<file path="config.mk">
export PLATFORM = asap7
export DESIGN_NAME = align_operands
export DESIGN_NICKNAME = d
export VERILOG_FILES = /design/src/rtl/align_operands.sv
export SDC_FILE = /design/constraint.sdc
export NUM_CORES = 1
export LEC_CHECK = 0
export ABC_AREA = 1
export BUFFER_PORTS_ARGS = -buffer_cell BUFx2_ASAP7_75t_R
export CAP_MARGIN = 20
export CORE_MARGIN = 2.5
export CORE_UTILIZATION = 58
export CORNER = TC
export DETAILED_ROUTE_END_ITERATION = 10
export PLACE_DENSITY = 0.94
export SYNTH_ARGS = -nofsm -noshare
export SYNTH_HDL_FRONTEND = slang
export SYNTH_SLANG_ARGS = --single-unit
</file>
<file path="constraint.sdc">
# times in ps, capacitances in fF
create_clock -name clk -period 640 [get_ports clk]
set_input_delay 32 -clock clk [delete_from_list [all_inputs] [get_ports clk]]
set_output_delay 32 -clock clk [all_outputs]
set_load 3 [all_outputs]
</file>
<file path="src/rtl/align_operands.sv">
// -----------------------------------------------------------------------------
// align_operands
//
// Purpose:
//   Front end of a single-precision floating-point adder. It accepts an
//   operand pair, unpacks both operands into 25-bit significands and orders
//   them by magnitude. It then right-aligns the smaller significand to the
//   larger exponent, one bit per cycle, and presents the aligned pair with a
//   sticky bit. That sticky bit collects every bit shifted out of the
//   smaller significand.
//
// Ports:
//   clk               in   1   rising-edge clock
//   rst               in   1   synchronous active-high reset
//   in_valid          in   1   operand pair a/b valid
//   in_ready          out  1   block can accept a pair (IDLE, rst low)
//   a, b              in   32  IEEE-754 single-precision operands
//   out_valid         out  1   aligned result valid (DONE state)
//   out_ready         in   1   downstream accepts the result
//   significand_big   out  25  significand of larger-magnitude operand
//   significand_small out  25  smaller significand, right-aligned
//   exponent          out  8   larger biased exponent
//   op                out  1   0 add, 1 subtract (sign XOR)
//   sign              out  1   sign of larger-magnitude operand
//   sticky            out  1   OR of all bits shifted out of the small side
//
// Parameter:
//   SHIFT_CAP  exponent difference at or above which the small significand
//              is flushed to zero in one step. The legal range is 1..256.
// -----------------------------------------------------------------------------
module align_operands #(
  parameter int SHIFT_CAP = 25
) (
  input  logic        clk,
  input  logic        rst,
  input  logic        in_valid,
  output logic        in_ready,
  input  logic [31:0] a,
  input  logic [31:0] b,
  output logic        out_valid,
  input  logic        out_ready,
  output logic [24:0] significand_big,
  output logic [24:0] significand_small,
  output logic [7:0]  exponent,
  output logic        op,
  output logic        sign,
  output logic        sticky
);

  typedef enum logic [1:0] {
    IDLE  = 2'd0,
    SHIFT = 2'd1,
    DONE  = 2'd2
  } state_e;

  // 9 bits so that a cap of 256 (never flush) is still representable.
  localparam logic [8:0] CAP9 = SHIFT_CAP[8:0];

  state_e      state_q,  state_d;
  logic [7:0]  cnt_q,    cnt_d;
  logic [24:0] big_q,    big_d;
  logic [24:0] small_q,  small_d;
  logic [7:0]  exp_q,    exp_d;
  logic        op_q,     op_d;
  logic        sign_q,   sign_d;
  logic        sticky_q, sticky_d;

  logic        swap_s;
  logic [31:0] opb_s;      // larger-magnitude operand
  logic [31:0] ops_s;      // smaller-magnitude operand
  logic [24:0] sig_big_s;
  logic [24:0] sig_small_s;
  logic [7:0]  diff_s;

  // Unpack and order the incoming pair by magnitude.
  always_comb begin
    // Comparing {exponent,fraction} as one unsigned field orders by exponent
    // first and then by fraction. A strict compare makes A the winner on a tie.
    swap_s      = (b[30:0] > a[30:0]);
    opb_s       = swap_s ? b : a;
    ops_s       = swap_s ? a : b;
    sig_big_s   = {1'b0, (opb_s[30:23] != 8'd0), opb_s[22:0]};
    sig_small_s = {1'b0, (ops_s[30:23] != 8'd0), ops_s[22:0]};
    diff_s      = opb_s[30:23] - ops_s[30:23];
  end

  // Next-state and datapath update for the IDLE/SHIFT/DONE sequencer.
  always_comb begin
    state_d  = state_q;
    cnt_d    = cnt_q;
    big_d    = big_q;
    small_d  = small_q;
    exp_d    = exp_q;
    op_d     = op_q;
    sign_d   = sign_q;
    sticky_d = sticky_q;
    case (state_q)
      IDLE: begin
        if (in_valid) begin
          big_d    = sig_big_s;
          exp_d    = opb_s[30:23];
          op_d     = a[31] ^ b[31];
          sign_d   = opb_s[31];
          sticky_d = 1'b0;
          cnt_d    = 8'd0;
          if ({1'b0, diff_s} >= CAP9) begin
            // Everything would fall off the end, so flush in one step.
            small_d  = 25'd0;
            sticky_d = (sig_small_s != 25'd0);
            state_d  = DONE;
          end else if (diff_s == 8'd0) begin
            small_d = sig_small_s;
            state_d = DONE;
          end else begin
            small_d = sig_small_s;
            cnt_d   = diff_s;
            state_d = SHIFT;
          end
        end else begin
          state_d = IDLE;
        end
      end
      SHIFT: begin
        small_d  = {1'b0, small_q[24:1]};
        sticky_d = sticky_q | small_q[0];
        cnt_d    = cnt_q - 8'd1;
        if (cnt_q <= 8'd1) begin
          state_d = DONE;
        end else begin
          state_d = SHIFT;
        end
      end
      DONE: begin
        if (out_ready) begin
          state_d = IDLE;
        end else begin
          state_d = DONE;
        end
      end
      default: begin
        state_d = IDLE;
      end
    endcase
  end

  // State and datapath registers with synchronous reset.
  always_ff @(posedge clk) begin
    if (rst) begin
      state_q  <= IDLE;
      cnt_q    <= 8'd0;
      big_q    <= 25'd0;
      small_q  <= 25'd0;
      exp_q    <= 8'd0;
      op_q     <= 1'b0;
      sign_q   <= 1'b0;
      sticky_q <= 1'b0;
    end else begin
      state_q  <= state_d;
      cnt_q    <= cnt_d;
      big_q    <= big_d;
      small_q  <= small_d;
      exp_q    <= exp_d;
      op_q     <= op_d;
      sign_q   <= sign_d;
      sticky_q <= sticky_d;
    end
  end

  assign in_ready          = (state_q == IDLE) && !rst;
  assign out_valid         = (state_q == DONE);
  assign significand_big   = big_q;
  assign significand_small = small_q;
  assign exponent          = exp_q;
  assign op                = op_q;
  assign sign              = sign_q;
  assign sticky            = sticky_q;

endmodule

</file>
==> results, run 1 <==
- The sequential cell area fraction in the yosys report is 20.3%.
- The average via count per standard cell is 6.83.
- The endpoint arrival time on the critical path is 566 ps.
- Leaving out fill and tap cells, the most frequent cell in the layout is INVx1.
- Static timing analysis puts the maximum clock frequency at 1930 MHz.
- By area the synthesized netlist is led by DFFHQNx1, NAND2x1, AOI21x1.
- In this run the power density over the cells is 4800 nW/um2.
- In this run the count of I/O pins placed on the die edge is 131.
- Among all stages on the critical path, the largest delay is contributed by XOR2x2.
- The measured slew at the worst slew-check pin is 232 ps.
- The layout cell share with drive strength beyond 1 is 28.5%.
- Combinational logic burns 46.6% of the power.
- The via count of the first global-routing pass was 6802.
- The number of buffer cells added on primary ports is 128.
- The min-delay analysis places its worst path in the category in -> reg.
- Entering global routing, the biggest net connects 59 pins.
- The critical path data required time is 689 ps.
- The area occupied by multi-input gates is 67.3 um2.
- The worst setup path is captured at a flop.
- The sum of internal, switching and leakage power is 0.530 mW.
- The HPWL after detailed placement is 1790 um.
- The number of inserted diodes is 0.
- Registers take 20.1 um2.
- The number of slew-limit violations in the final report was 0.
- The final-report hold violation count is 0.
- The vertical extent of the die is 18.1 um.
- Summed over all nets, the switching power comes to 0.213 mW.
- The die span in x is 18.1 um.
- The number of placement rows is 47.
- Measured against its own limit, the worst slew margin works out to 27.7%.
- The largest voltage drop on the vdd net is 1.84 mV.
- Traced cell by cell, the critical path runs through BUFx2 > XOR2x2 > NOR2x2 > NAND2x2 > NOR2x2 > INVx4 > NOR2x2 > NAND2x2 > OAI21x1 > BUFx6f > NAND2x1 > NAND2x1 > AND2x2 > OAI21x1 > NAND2x1 > XOR2x2 > NOR2x2 > NOR3x2 > BUFx6f > NAND3x1 > AOI21x1.
- Once detail routing completed, the nets flagged for antenna violations numbered 0.
- Cell internal power was estimated by the tool at 0.317 mW.
- Net switching is 40.1% of the power.
- The startpoint class of the critical path is an input pin.
- The synthesis warning total is 1.
- The largest fanout on the critical path is 21.
- Global routing consumed, over all layers together, 7.91% of the routing resources.
- The floorplan step defined a die boundary enclosing 327 um2.
- The clock drives 69 sinks.
- Timing analysis after detailed placement gives a worst setup slack of 64.5 ps.
- Detailed routing inserted a total of 7399 vias.
- The first global-routing pass estimated 3340 um of wire.
- The most numerous cell type found on the critical path is NOR2x2.
- For the finished layout, the period the worst path requires is 517 ps.
- The longest clock path from root to sink contains 2 buffers.
- The initial utilization of the core area, before any placement, comes to 60.1%.
- The flow ran to the end, and the final reports show no timing, DRC or antenna violations.
- The leakage power figure is 88.4 nW.
- The final critical path takes up 80.8% of the cycle.
- The tree is rooted in a BUFx4.
- Dividing the detail-routed wire length by the instance count gives 1.99 um.
- The synthesized area divided by synthesized cell count is 0.112 um2.
- The count of fill cells added during filler insertion is 788.
- Synthesis produced 887 cells.
- The clock network latency to the later pin of the worst-skew pair is 67 ps.
- Clock-pin slew was measured on the worst setup and hold paths at 26 ps.
- For this run, design rule violations remaining after detail routing come to 0.
- The least setup slack across all paths after layout is 123 ps.
- The final wirelength is 2160 um.
- The critical path class is in -> reg.
- Setup repair after global routing left no endpoint under its margin.
- Setup violations remaining at the end of the flow were counted as 0.
- The netlist area before placement is 99.3 um2.
- Setup total negative slack on the finished layout was measured at 0 ps.
- The number of gates given a new drive strength after cts is 0.
- The post-synthesis sequential element count is 69.
- After synthesis, the largest area contributor takes up 20.3% of total cell area.
- The part of the power in registers is 28.9%.
- Final hold analysis gives a worst-case slack of 8.03 ps.
- The detailed router's first-iteration violation count is 168.
- The first detailed-routing pass took 4 iterations.
- The TritonCTS clock tree is built.
- For this run, the slowest stage of the critical path takes 52 ps.
- The residual overflow from global routing is 0.
- Clock tree synthesis inserted a total of 9 buffers.
- The H-tree was split into 3 levels.
- The top cell types in the final layout, fill and taps aside, are INVx1, BUFx2, NAND2x1.
- In this run, distinct cell masters in the synthesized netlist total 35.
- The final layout contains 1053 nets.
- The floorplan step defined a core boundary enclosing 165 um2.
- The area overhead of the layout relative to synthesis is 11.2%.
- Of the total power, the clock network draws 24.5%.
- The max-capacitance violation count is 0.
- For the final database, setup skew stands at 5.35 ps.
- The largest total area in the synthesized netlist belongs to DFFHQNx1.
- The placer's final routability congestion estimate is 0.614.
- Cells fill 66.9% of the core in the end.
## flip-flops by register name, summed over array words and instances (netlist names)
signal and flops:
significand_small 24, significand_big 24, op 1, state_q 2, sign 1, sticky 1, exponent 8, cnt_q 8
## synth_stat cells
| cell | count |
|---|---|
| AOI21x1 | 83 |
| INVx4 | 1 |
| NOR3x2 | 1 |
| DFFHQNx1 | 69 |
| OA211x2 | 6 |
| OR3x1 | 6 |
| OA21x2 | 22 |
| BUFx2 | 41 |
| TIELOx1 | 1 |
| NAND2x2 | 29 |
| BUFx6f | 3 |
| INVx2 | 1 |
| OR4x1 | 1 |
| BUFx3 | 5 |
| BUFx4 | 1 |
| NAND3x1 | 14 |
| AND3x1 | 6 |
| XNOR2x2 | 17 |
| BUFx12f | 5 |
| NAND3x2 | 1 |
| INVx1 | 144 |
| NAND2x1 | 127 |
| XOR2x2 | 28 |
| OR5x1 | 1 |
| AND2x2 | 9 |
| AOI22x1 | 28 |
| AND4x1 | 6 |
| AND5x1 | 3 |
| NOR2x2 | 7 |
| OAI21x1 | 59 |
| OR2x2 | 1 |
| NOR2x1 | 99 |
| NOR3x1 | 3 |
| AO21x1 | 58 |
| BUFx5 | 1 |
## critical path, delay by kind of cell
family	cells	cell delay (ps)
AOI/OAI and AO/OA	3	55
xor gates and xnor gates	2	91
buffers and inverters	4	114
and+or+nand+nor	12	256
## power by group through the flow
stage	combinational, mW	clock, mW	sequential (mW)
6_report	0.247	0.130	0.153
2_1_floorplan	0.215	0	0.158
4_1_cts	0.247	0.130	0.153
3_5_place_dp	0.246	0	0.159
3_3_place_gp	0.244	0	0.158
5_1_grt	0.259	0.134	0.154
## through the flow
| step | cell area [um2] | std cells |
|---|---|---|
| floorplan | 99.4 | 888 |
| global placement | 107 | 1066 |
| detailed placement | 107 | 1066 |
| CTS | 110 | 1083 |
| global route | 110 | 1084 |
| finish | 110 | 1084 |
## timing repair
action	in CTS	in global routing
hold buffers	1	0
hold endpoints to repair	1	0
setup buffers	0	0
## final timing paths
| kind | from | end | slack (ps) | cells past startpoint |
|---|---|---|---|---|
| setup / recovery | b[26] | significand_small[19]$_SDFFE_PP0P_ | 123 | 21 |
| setup reg to reg | state_q[0]$_SDFF_PP0_ | significand_small[12]$_SDFFE_PP0P_ | 310 | 6 |
| hold / removal | a[17] | significand_big[17]$_SDFFE_PP0P_ | 8 | 4 |
| hold reg to reg | significand_big[23]$_SDFFE_PP0P_ | significand_big[23]$_SDFFE_PP0P_ | 68 | 2 |
## per-layer routing
metal | GRT usage, % | routed length, um
M3 | 14.2 | 933
M2 | 16.6 | 737
M4 | 3.89 | 298
M5 | 4.34 | 185
M6 | 0 | 0
M7 | 0 | 0
## cell families (layout without fill, tap and decap cells)
kind of cell,count (synthesis),count (layout),synth area share [%]
simple gates,314,314,31.7
compound gates,256,256,28.9
buf+inv,202,304,11.9
flops,69,69,20.3
xor+xnor,45,45,7.27
other cells,1,2,0.0440
## area by class of cell
cell class,count,share of cell area [%]
multi-input combinational,615,60.9
clock inverter,1,0.0924
tap,94,2.48
tie,2,0.0792
inverter,146,5.85
sequential,69,18.2
clock buffer,15,2.28
timing repair buffer,142,10.1
No activity file was read; power rests on OpenSTA's default activity.
==> run 2, diff against run 1 <==
==> constraint.sdc (replaced) <==
# times in ps, capacitances in fF
create_clock -name clk -period 515 [get_ports clk]
set_input_delay 25.75 -clock clk [delete_from_list [all_inputs] [get_ports clk]]
set_output_delay 25.75 -clock clk [all_outputs]
set_load 3 [all_outputs]
==> run 2 against run 1 <==
First-iteration DRC count fell by 27%; register-to-register slack got worse by 120 ps; critical endpoint is now significand_small[20]$_SDFFE_PP0P_; critical path type unchanged; non-clock buffer count rose by 36; combinational power rose by 31%; largest cell class unchanged; worst setup slack got worse by 58 ps; core utilization rose by 2.3 points.
==> results, run 2 (synthesized netlist as in run 1, its figures left out) <==
- The worst setup path is captured at a flop.
- Setup repair after global routing left no endpoint under its margin.
- The detailed router's first-iteration violation count is 123 (-27%).
- The number of cells after detailed placement is 1103 (+3.5%).
- The number of post-CTS setup repair buffers was 0 (unchanged).
- The flow ran to the end, and the final reports show no timing, DRC or antenna violations.
- The max-capacitance violation count came to 0 (unchanged).
- The setup slack of the most critical reg-to-reg path is 193 ps (-116 ps).
- The setup clock skew after layout came to 4.56 ps (-0.789 ps).
- The wire length of the first global-routing pass is 3550 um (+6.3%).
- The register clock-pin slew on the reported worst setup and hold paths is 25 ps (about the same).
- The pin count of the biggest net entering global routing came to 54 (-8.5%).
- The share of the clock period used by the worst path after layout is 87.4%.
- The critical path data required time is 564 ps (-125 ps).
- TritonCTS built the clock tree.
- The worst-case headroom to the max-slew limit is 24.1% (-3.5 points).
- The fraction of power spent switching nets was 38.5% (-1.7 points).
- For this run, the top clock speed supported by timing is 2220 MHz.
- The initial core utilization is 60.1% (unchanged).
- The final-report hold violation count was 0 (unchanged).
- The maximum clock insertion buffer count is 2 (unchanged).
- For hold timing, the worst endpoint is significand_big[19]$_SDFFE_PP0P_.
- The least setup slack across all paths after layout is 65.1 ps (-57.9 ps).
- The clock net sink count is 69 (unchanged).
- The number of gates given a new drive strength after cts is 0 (unchanged).
- The final wirelength is 2300 um (+6.4%).
- The die area is 327 um2 (unchanged).
- The final antenna-violating net count came to 0 (unchanged).
- In this run the worst hold path is classified as in -> reg.
- The clock network latency to the later pin of the worst-skew pair is 66 ps (about the same).
- The critical path class is in -> reg.
- The residual overflow from global routing is 0 (unchanged).
- The number of hold-repair buffers added at the cts stage is 1 (unchanged).
- The startpoint class of the critical path is an input pin.
- Leaving out fill and tap cells, the most frequent cell in the layout is INVx1.
- The number of slew-limit violations in the final report is 0 (unchanged).
- The H-tree depth reported by CTS is 3 (unchanged).
- The measured slew at the worst slew-check pin was 243 ps (+11.3 ps).
- The startpoint of the worst register-to-register path is state_q[1]$_SDFF_PP0_.
- The total number of nets in the final design is 1089 (+3.4%).
- The die span in x is 18.1 um (unchanged).
- After layout, the minimum clock period comes to 450 ps.
- The library cells used most frequently in the layout, excluding fill and tap cells, are INVx1, BUFx2, NAND2x1.
- The part of the power in registers is 27.0% (-1.9 points).
- The hold-critical path depth was 4 (unchanged).
- The vertical extent of the die is 18.1 um (unchanged).
- The placer's final routability congestion estimate is 0.654 (+6.6%).
- The design internal power was 0.433 mW (+36%).
- The post-route non-filler standard cell count came to 1120 (+3.3%).
- The layout cell share with drive strength beyond 1 is 31.0% (+2.5 points).
- The core area is 165 um2 (unchanged).
- The placement-stage worst setup slack was 7.71 ps (-56.8 ps).
- The depth of the worst register-to-register path is 5 (-1).
- The largest fanout on the critical path is 16 (-24%).
- In this run the clock root is driven by a BUFx4.
- The via count of the first global-routing pass is 7010 (+3.1%).
- The areal power density over the cells is 6150 nW/um2 (+28%).
- The combinational fraction of design power was 45.9% (-0.7 points).
- The number of buffer cells added on primary ports is 128 (unchanged).
- The number of inserted diodes is 0 (unchanged).
- The final-report setup violation count is 0 (unchanged).
- The count of fill cells added during filler insertion is 816 (+3.6%).
- The endpoint identified for the worst register-to-register timing path is sign$_SDFFE_PP0P_.
- The via count is 7694 (+4.0%).
- The clock buffer count from CTS is 9 (unchanged).
- The leakage power figure came to 93.7 nW (+5.9%).
- The endpoint arrival time on the critical path was 499 ps (-67 ps).
- The routed length per placed instance came to 2.05 um (+3.0%).
- The clock network power share is 27.0% (+2.5 points).
- The switching power summed over all nets is 0.271 mW (+27%).
- The largest voltage drop on the vdd net is 1.69 mV (-7.8%).
- The count of unresolved DRC violations after routing was 0 (unchanged).
- The HPWL after detailed placement is 1900 um (+6.4%).
- The worst hold path begins at b[19].
- The number of placement rows is 47 (unchanged).
- The count of boundary I/O pins is 131 (unchanged).
- The overall global routing resource usage is 8.46% (+0.55 points).
- From synthesis to final layout, the design area changed by 15.1%.
- The average via count per standard cell came to 6.87 (+0.64%).
- The final total negative setup slack is 0 ps (unchanged).
- The length of the first detailed-routing pass in iterations was 4 (unchanged).
run 2: power groups by stage:
stage	clock (mW)	sequential [mW]	combinational [mW]
floorplan	0	0.196	0.267
global placement	0	0.197	0.318
detailed placement	0	0.197	0.322
CTS	0.190	0.190	0.323
global route	0.195	0.191	0.338
finish	0.190	0.190	0.323
run 2: how the worst max path moves through the flow:
stage               start  slack [ps]                                  to  cells after the start
global placement    a[19]          13  significand_small[21]$_SDFFE_PP0P_                     21
finish              a[30]          65  significand_small[20]$_SDFFE_PP0P_                     21
CTS                 a[19]          73  significand_small[20]$_SDFFE_PP0P_                     21
floorplan           b[18]          35  significand_small[14]$_SDFFE_PP0P_                     22
global route        a[19]          47  significand_small[17]$_SDFFE_PP0P_                     21
detailed placement  a[30]           8  significand_small[17]$_SDFFE_PP0P_                     21
run 2: cell type report:
class	count	area (um2)	share of cell area (%)
clock buffer	16	3.15	2.75
inverter	146	6.46	5.65
multi-input combinational	615	67.3	58.9
sequential	69	20.1	17.6
tap	94	2.74	2.40
tie	2	0.0875	0.0765
timing repair buffer	178	14.4	12.6
run 2: metrics by stage:
step                power [mW]  hold slack [ps]  instance area, um2  util, %
floorplan                0.463             38.7                99.4        -
global placement         0.515             59.8                 111     67.3
detailed placement       0.519             60.7                 111     67.3
CTS                      0.703             1.53                 114     69.2
global route             0.723             1.78                 114     69.2
finish                   0.703             3.06                 114     69.2
run 2: metal layers:
layer | vias to the layer above | track usage, % | wire, um
M1 | 3072 | - | -
M7 | - | 0 | 0
M5 | 8 | 3.83 | 159
M3 | 490 | 16.2 | 1060
M2 | 3999 | 17.4 | 762
M4 | 119 | 4.00 | 312
M6 | 6 | 0 | 1
run 2: worst max-delay path, cell delays in order:
cell     delay [ps]
BUFx2            20
XOR2x2           38
NOR2x1           19
NAND2x2          21
NOR2x2           26
NAND2x2          23
INVx2            10
OAI21x1          11
AOI21x1          16
BUFx6f           28
NAND2x1          17
NAND2x1          18
AND2x2           32
OAI21x1          17
NAND2x1          12
XOR2x2           39
NOR2x2           18
NOR3x2           27
BUFx24           37
NAND3x1          14
AOI21x1          17
